--- config.mk ---
export PLATFORM = ihp-sg13g2
export DESIGN_NAME = radar_chirp_ctrl
export DESIGN_NICKNAME = d
export VERILOG_FILES = /design/src/rtl/radar_chirp_ctrl.sv
export SDC_FILE = /design/constraint.sdc
export NUM_CORES = 1
export LEC_CHECK = 0
export ABC_AREA = 0
export BUFFER_PORTS_ARGS = -buffer_cell sg13g2_buf_2
export CAP_MARGIN = 20
export CORE_MARGIN = 20
export CORE_UTILIZATION = 35
export CTS_CLUSTER_DIAMETER = 30
export CTS_CLUSTER_SIZE = 8
export DETAILED_ROUTE_END_ITERATION = 12
export SYNTH_ARGS = -nofsm -noshare
export SYNTH_HDL_FRONTEND = slang
export SYNTH_SLANG_ARGS = --single-unit
--- constraint.sdc ---
create_clock -name clk_200m -period 3.87 [get_ports clk_200m]
set_input_delay 0.1935 -clock clk_200m [delete_from_list [all_inputs] [get_ports clk_200m]]
set_output_delay 0.1935 -clock clk_200m [all_outputs]
set_load 0.005 [all_outputs]
--- src/rtl/radar_chirp_ctrl.sv ---
// Chirp/frame timing engine: arms on a qualified fpga_en, then issues chirp triggers, frame
// markers and the ADC capture gate. Optional frame counter output when RADAR_FRAME_CNT_EN is defined.
module radar_chirp_ctrl #(
    parameter int unsigned ARM_DELAY        = 20000,
    parameter int unsigned CHIRP_PERIOD     = 2000,
    parameter int unsigned CHIRPS_PER_FRAME = 128,
    parameter int unsigned ADC_DELAY        = 100,
    parameter int unsigned ADC_LEN          = 1600,
    parameter int unsigned FRAME_GAP        = 200000
) (
    input  logic        clk_200m,
    input  logic        rst,
    input  logic        init_en,
    input  logic        fpga_en,
    output logic        chirp_trig,
    output logic        frame_start,
    output logic        frame_done,
    output logic        adc_gate,
    output logic [7:0]  chirp_idx,
`ifdef RADAR_FRAME_CNT_EN
    output logic [15:0] frame_cnt,
`endif
    output logic        busy
);

    localparam int unsigned ArmW   = (ARM_DELAY > 1) ? $clog2(ARM_DELAY) : 1;
    localparam int unsigned PhaseW = (CHIRP_PERIOD > 1) ? $clog2(CHIRP_PERIOD) : 1;
    localparam int unsigned IdxW   = (CHIRPS_PER_FRAME > 1) ? $clog2(CHIRPS_PER_FRAME) : 1;
    localparam int unsigned GapW   = (FRAME_GAP > 1) ? $clog2(FRAME_GAP) : 1;

    localparam logic [ArmW-1:0]   ArmLast   = ArmW'(ARM_DELAY - 1);
    localparam logic [PhaseW-1:0] PhaseLast = PhaseW'(CHIRP_PERIOD - 1);
    localparam logic [IdxW-1:0]   IdxLast   = IdxW'(CHIRPS_PER_FRAME - 1);
    localparam logic [GapW-1:0]   GapLast   = GapW'(FRAME_GAP - 1);
    localparam logic [PhaseW-1:0] AdcStart  = PhaseW'(ADC_DELAY);
    localparam logic [PhaseW-1:0] AdcEnd    = PhaseW'(ADC_DELAY + ADC_LEN);

    typedef enum logic [1:0] {
        StIdle,
        StArm,
        StChirp,
        StGap
    } state_e;

    state_e              state_q, state_d;
    logic [ArmW-1:0]     arm_q, arm_d;
    logic [PhaseW-1:0]   phase_q, phase_d;
    logic [IdxW-1:0]     idx_q, idx_d;
    logic [GapW-1:0]     gap_q, gap_d;
    // Latches an fpga_en drop so the running chirp finishes and the frame then stops.
    logic                stop_q, stop_d;

    logic                trig_d;
    logic                fstart_d;
    logic                fdone_d;
    logic                adc_d;
    logic                busy_d;
    logic                in_chirp_d;

    always_comb begin
        state_d = state_q;
        arm_d   = arm_q;
        phase_d = phase_q;
        idx_d   = idx_q;
        gap_d   = gap_q;
        stop_d  = stop_q;

        if (init_en) begin
            state_d = StIdle;
            arm_d   = '0;
            phase_d = '0;
            idx_d   = '0;
            gap_d   = '0;
            stop_d  = 1'b0;
        end else begin
            unique case (state_q)
                StIdle: begin
                    arm_d   = '0;
                    phase_d = '0;
                    idx_d   = '0;
                    gap_d   = '0;
                    stop_d  = 1'b0;
                    if (fpga_en) begin
                        state_d = StArm;
                    end
                end

                StArm: begin
                    if (!fpga_en) begin
                        state_d = StIdle;
                        arm_d   = '0;
                    end else if (arm_q == ArmLast) begin
                        state_d = StChirp;
                        arm_d   = '0;
                        phase_d = '0;
                        idx_d   = '0;
                        stop_d  = 1'b0;
                    end else begin
                        arm_d = arm_q + ArmW'(1);
                    end
                end

                StChirp: begin
                    stop_d = stop_q | ~fpga_en;
                    if (phase_q == PhaseLast) begin
                        phase_d = '0;
                        if (stop_d) begin
                            state_d = StIdle;
                            idx_d   = '0;
                            stop_d  = 1'b0;
                        end else if (idx_q == IdxLast) begin
                            state_d = StGap;
                            gap_d   = '0;
                        end else begin
                            idx_d = idx_q + IdxW'(1);
                        end
                    end else begin
                        phase_d = phase_q + PhaseW'(1);
                    end
                end

                StGap: begin
                    if (gap_q == GapLast) begin
                        gap_d   = '0;
                        idx_d   = '0;
                        phase_d = '0;
                        state_d = fpga_en ? StChirp : StIdle;
                    end else begin
                        gap_d = gap_q + GapW'(1);
                    end
                end

                default: begin
                    state_d = StIdle;
                end
            endcase
        end
    end

    // Outputs are decoded from next-state values and registered, so they line up with state_q.
    always_comb begin
        in_chirp_d = (state_d == StChirp);
        trig_d     = in_chirp_d && (phase_d == '0);
        fstart_d   = trig_d && (idx_d == '0);
        fdone_d    = in_chirp_d && (phase_d == PhaseLast) && (idx_d == IdxLast) && !stop_d;
        adc_d      = in_chirp_d && (phase_d >= AdcStart) && (phase_d < AdcEnd);
        busy_d     = (state_d != StIdle);
    end

    always_ff @(posedge clk_200m) begin
        if (rst) begin
            state_q     <= StIdle;
            arm_q       <= '0;
            phase_q     <= '0;
            idx_q       <= '0;
            gap_q       <= '0;
            stop_q      <= 1'b0;
            chirp_trig  <= 1'b0;
            frame_start <= 1'b0;
            frame_done  <= 1'b0;
            adc_gate    <= 1'b0;
            busy        <= 1'b0;
        end else begin
            state_q     <= state_d;
            arm_q       <= arm_d;
            phase_q     <= phase_d;
            idx_q       <= idx_d;
            gap_q       <= gap_d;
            stop_q      <= stop_d;
            chirp_trig  <= trig_d;
            frame_start <= fstart_d;
            frame_done  <= fdone_d;
            adc_gate    <= adc_d;
            busy        <= busy_d;
        end
    end

    assign chirp_idx = 8'(idx_q);

`ifdef RADAR_FRAME_CNT_EN
    // Survives IDLE and init_en; only rst clears it.
    always_ff @(posedge clk_200m) begin
        if (rst) begin
            frame_cnt <= '0;
        end else if (frame_done) begin
            frame_cnt <= frame_cnt + 16'd1;
        end
    end
`endif

endmodule

# Yosys cells after proc, flatten, opt, wreduce, memory -nomap -nowiden
# Cells that the tools add are included.
[totals]
ff_bits = 59
inputBits = 4
wordCells = 85
[op_classes]
addsub = 4
n_lt_le_gt_ge = 2
eq_ne = 13
mux = 37
bitwise_logic = 2
reduce_logical = 16
[ops]
columns = ["op", "n"]
rows = [
  ["$mux W18", 4],
  ["$mux W11", 5],
  ["$pmux W18 S3", 1],
  ["$mux W7", 7],
  ["$pmux W11 S4", 1],
  ["$mux W15", 2],
  ["$pmux W15 S2", 1],
  ["$pmux W7 S4", 1],
  ["$eq A11 B11 Y1 const B", 2],
  ["$add A18 B1 Y18 const B", 1],
  ["$eq A18 B18 Y1 const B", 1],
  ["$mux W2", 9],
  ["$add A15 B1 Y15 const B", 1],
  ["$eq A15 B15 Y1 const B", 1],
  ["$eq A7 B7 Y1 const B", 2],
  ["$add A11 B1 Y11 const B", 1],
  ["$ge A11 B7 Y1 const B", 1],
  ["$logic_not A11 Y1", 1],
  ["$lt A11 B11 Y1 const B", 1],
  ["$pmux W2 S4", 1],
  ["$add A7 B1 Y7 const B", 1],
  ["$logic_and A1 B1 Y1", 7],
  ["$logic_not A7 Y1", 1],
  ["$eq A2 B2 Y1 const B", 3],
  ["other kinds (12)", 18],
]

# Depth between registers and ports, before layout
[logic_depth]
word_depth = 10
depth_mapped = 11
depth_no_buf = 8

# Least setup slack after synthesis
# Ideal clock, no wire load.
[synth_timing]
path_kind = "register -> register"
startpoint = "reg idx_q[0]"
endpoint = "reg gap_q[17]"
setup_ns = 0.120
t_arrival_ns = 1.656
t_required_ns = 3.750
setup_slack_ns = 2.094
path_stages_with_launch = 12
synth_period_minus_slack_ns = 1.776
cell_sequence = "dfrbpq_1 buf_2 nand3_1 buf_1 nor3_1 a21oi_2 nor4_2 and4_1 buf_2 and4_1 mux2_1 nor2b_1"
[synth_between]
elab_chain_cells = 3
[synth_lines]
columns = ["item", "line_no", "rtl"]
rows = [
  ["start: declaration", "48", "logic [IdxW-1:0] idx_q, idx_d;"],
  ["start signal: assignment", "167", "idx_q <= idx_d;"],
  ["$eq A7 B7 Y1", "111", "end else if (idx_q == IdxLast) begin"],
  ["$ne A2 B2 Y1 (no line)", "n/a", ""],
  ["$reduce_and A4 Y1 (no line)", "n/a", ""],
  ["end signal: assignment", "168", "gap_q <= gap_d;"],
  ["end: declaration", "49", "logic [GapW-1:0] gap_q, gap_d;"],
]
# Every way passes these cells.
# A chain may end at the register's enable or synchronous reset.

# Final worst setup path
[layout_timing]
startpoint = "reg gap_q[0]"
endpoint = "reg frame_start"
[layout_between]
elab_chain_cells = 7
[layout_lines]
columns = ["item", "line_no", "rtl"]
rows = [
  ["$eq A18 B18 Y1 (*)", "123", "if (gap_q == GapLast) begin"],
  ["$mux W11 or $mux W2 (tied branches)", "123", ""],
  ["$pmux W11 S4 or $pmux W2 S4 (tied branches)", "76", "unique case (state_q)"],
  ["$mux W11 or $mux W2 (tied branches)", "68", "if (init_en) begin"],
  ["$logic_not A11 Y1 or $eq A2 B2 Y1 (tied branches)", "143, 142", ""],
  ["$logic_and A1 B1 Y1", "143", "trig_d = in_chirp_d && (phase_d == '0);"],
  ["$logic_and A1 B1 Y1 (*)", "144", "fstart_d = trig_d && (idx_d == '0);"],
  ["end signal: assignment", "171", "frame_start <= fstart_d;"],
  ["end: declaration", "16", "output logic frame_start,"],
]
# Every way passes the cells marked *; elsewhere a longest branch is shown, timed or not.

==> summary.md <==
| Metric | Value |
|---|---|
| Final setup vio count | 0 |
| FF-to-FF End | frame_start |
| Min cycle time layout | 2.178 ns |
| Post-synthesis cell type count | 34 |
| I/O Pins | 17 |
| Final Util | 42.03% |
| Post-detailed-routing wire length | 12.54 mm |
| Synth Instances | 477 |
| Flop2flop setup slack | 1.69 ns |
| Post-Syn Area | 6780 um^2 |
| Max-fanout violation count | 1 |
| Final Slew Violations | 0 |
| Max cap viols | 0 |
| Area Overhead vs Synth | 17.02% |
| Gr ovfl total | 0 |
| Core ar. | 18880 um^2 |
| CTS tree | done |
| Clock Sinks | 59 |
| Syn. warnings | 1 |
| CP Capture Type | flip-flop |
| Total negative slack | 0 ns |
| Layout cell share with drive strength beyond 1 | 6.691% |
| Initial Util | 35.92% |
| Drt first pass iters | 4 |
| WHS Path Cells | 2 |
| GPL Wtd Cong | 0.4640 |
| Hold EP | phase_q[5] |
| Length of routed wiring on Metal2 | 6.528 mm |
| Final worst path period share | 56.27% |
| Die area | 32110 um^2 |
| Tapcell count | 0 |
| Later-pin clock latency in the skew report | 0.29 ns |
| Arr. time, crit path | 2.33 ns |
| Antenna Cells | 0 |
| Deepest clock path buffer count | 2 |
| Antenna Violating Nets Remaining | 0 |
| DRC Markers | 0 |
| Die height | 179.2 um |
| Worst slew pin tran | 0.4266 ns |
| Vias in the first global route | 3384 |
| # resized after CTS | 0 |
| Vias per Instance | 6.170 |
| Initial antenna violation count | 0 |
| Post-layout instance area | 7934 um^2 |
| Status | complete, but fails checks |
| Wire length per cell | 22.68 um |
| Hold buffers post-CTS | 0 |
| Wire length on Metal3 | 5.381 mm |
| Clock Skews | 0.006945 ns |
| Final nets | 554 |
| Clock transition at the registers of the reported paths | 0.03 ns |
| RSZ-0062 raised after global routing | false |
| Hold_sp | rst |
| F_max | 459.2 MHz |
| Fillers | 1182 |
| H-tree depth | 4 |
| R2R Path Start | gap_q[0] |
| CP startpoint kind | flip-flop |
| Failing checks | fanout limit |
| Worst EP required | 4.02 ns |
| R2R depth | 10 |
| Syn Area/Cell | 14.21 um^2 |
| Largest net degree at the start of global routing | 17 |
| Hpwl dp | 9.710 mm |
| Rel. slew slack | 82.99% |
| Hold Fails Final Rpt | 0 |
| Metal4 wire length | 632 um |
| Worst hold path class | in -> reg |
| Pwr/cell area | 215.2 nW/um^2 |
| Port bufs | 15 |
| Clk root buf | buf_8 |
| Die W | 179.2 um |
| Static Leakage | 718.8 nW |
| Post-synth top flop | dfrbpq_1 |
| Std-Cell Rows | 36 |
| Num CTS Buffers | 17 |
| Crit-path max FO | 8 |
| Flops & latches, synth | 59 |
| Via count | 3412 |
| Peak supply drop | 3.228 mV |
| First-pass GRT wire length | 20.20 mm |
| Setup Buffers After CTS | 0 |
| Area post-placement | 7158 um^2 |
| Crit path kind | reg -> reg |
| GR Util All Layers | 5.535% |
| Initial DRC count | 177 |
| Sequential fraction of the synthesis area | 42.63% |
==> synthesized netlist by cell type (5+ instances only) <==
library cell  instances  share of area [%]
nand3b_1              7                1.3
inv_1                21                1.7
xor2_1                5                1.1
nand4_1              12                1.9
a221oi_1              7                1.5
a21oi_1              47                6.3
and2_1               20                2.7
buf_2                 6               0.80
and4_1                7                1.5
mux2_1                5                1.3
nor2b_1               7               0.94
dfrbpq_1             59                 43
a21o_1               10                1.9
buf_1                29                3.1
a22oi_1               9                1.4
nand2_1              31                3.3
nor4_1                9                1.4
nand3_1              24                3.2
and3_1                5               0.94
or2_1                 9                1.2
xnor2_1               8                1.7
o21ai_1              36                4.8
nor2_1               67                7.2
nor3_1               16                2.1
nand2b_1              7               0.94
==> layer usage <==
layer   global-route usage, %  share of wire (%)  vias to the layer above
Metal4                0.09973                5.0                        0
Metal1                      -                  -                     1788
Metal5                      0                  0                        -
Metal3                  8.571                 43                      114
Metal2                  14.10                 52                     1510
==> power by group <==
group / switching [mW] / total (mW) / internal (mW)
registers: 0.000248 / 0.827 / 0.827
logic: 0.0213 / 0.0266 / 0.00532
clock network: 0.232 / 0.854 / 0.621
total: 0.253 / 1.71 / 1.45
==> worst max-delay path, stage by stage, from the launching register on <==
cell      delay [ns]
dfrbpq_1        0.24
nand4_1         0.22
nor3_1          0.18
nand4_1         0.27
a22oi_1         0.17
buf_1           0.20
buf_1           0.19
a21oi_1         0.18
o21ai_1         0.14
nand3_1         0.11
nor4_1          0.15
==> how the worst max path moves through the flow <==
stage | to | slack, ns | start
final | frame_start | 1.69 | gap_q[0]
after global routing | frame_start | 1.48 | gap_q[0]
after CTS | gap_q[17] | 1.71 | phase_q[3]
after global placement | frame_start | 1.84 | phase_q[3]
after floorplan | gap_q[17] | 2.09 | idx_q[0]
after detailed placement | frame_start | 1.72 | phase_q[3]
==> cell usage in the layout, fill, tap and decap left out, types with 2 or more instances in the layout <==
cell       n
nor2_1    67
dfrbpq_1  59
tiehi     59
a21oi_1   47
o21ai_1   36
nand2_1   31
inv_1     26
nand3_1   24
and2_1    20
buf_1     19
nor3_1    16
buf_16    16
buf_2     15
nand4_1   12
a21o_1    10
nor4_1     9
or2_1      9
a22oi_1    9
xnor2_1    8
nor2b_1    7
nand3b_1   7
nand2b_1   7
and4_1     7
a221oi_1   7
xor2_1     5
mux2_1     5
and3_1     5
nor4_2     2
or3_1      2
or4_1      2
and3_2     2
==> cells by family after synthesis <==
family	share of synthesized area, %
other	0.2141
XOR/XNOR	2.783
AND/OR/NAND/NOR	30.53
AO/OA/AOI/OAI	16.13
multiplexers	1.338
flip-flops	42.63
buffers and inverters	6.369
==> final cells by class <==
class	count	area (um^2)	share of cell area, %
inverters	21	114.3	1.441
clock inverters	5	27.22	0.3430
clock buffers	17	749.3	9.444
flip-flops and latches	59	2890	36.43
multi-input cells	357	3444	43.40
tie cells	60	435.5	5.488
repair buffers	34	274.0	3.453
==> state kept, by name, indices dropped and copies added, names as in the netlist <==
| register | flops |
|---|---|
| arm_q | 15 |
| idx_q | 7 |
| gap_q | 18 |
| state_q | 2 |
| adc_gate | 1 |
| frame_start | 1 |
| phase_q | 11 |
| stop_q | 1 |
| chirp_trig | 1 |
| frame_done | 1 |
| busy | 1 |
==> per-stage QoR <==
stage                     total power [mW]  cells  worst slack [ns]  hold WS (ns)
after floorplan                     0.8548    535             2.094        0.2855
after global placement              0.8596    531             1.836        0.3079
after detailed placement            0.8598    531             1.722        0.3080
after CTS                            1.720    553             1.709       0.08547
after global routing                 1.753    553             1.478       0.08407
final                                1.707    553             1.692        0.1071
Power figures use the tool's default switching activity.
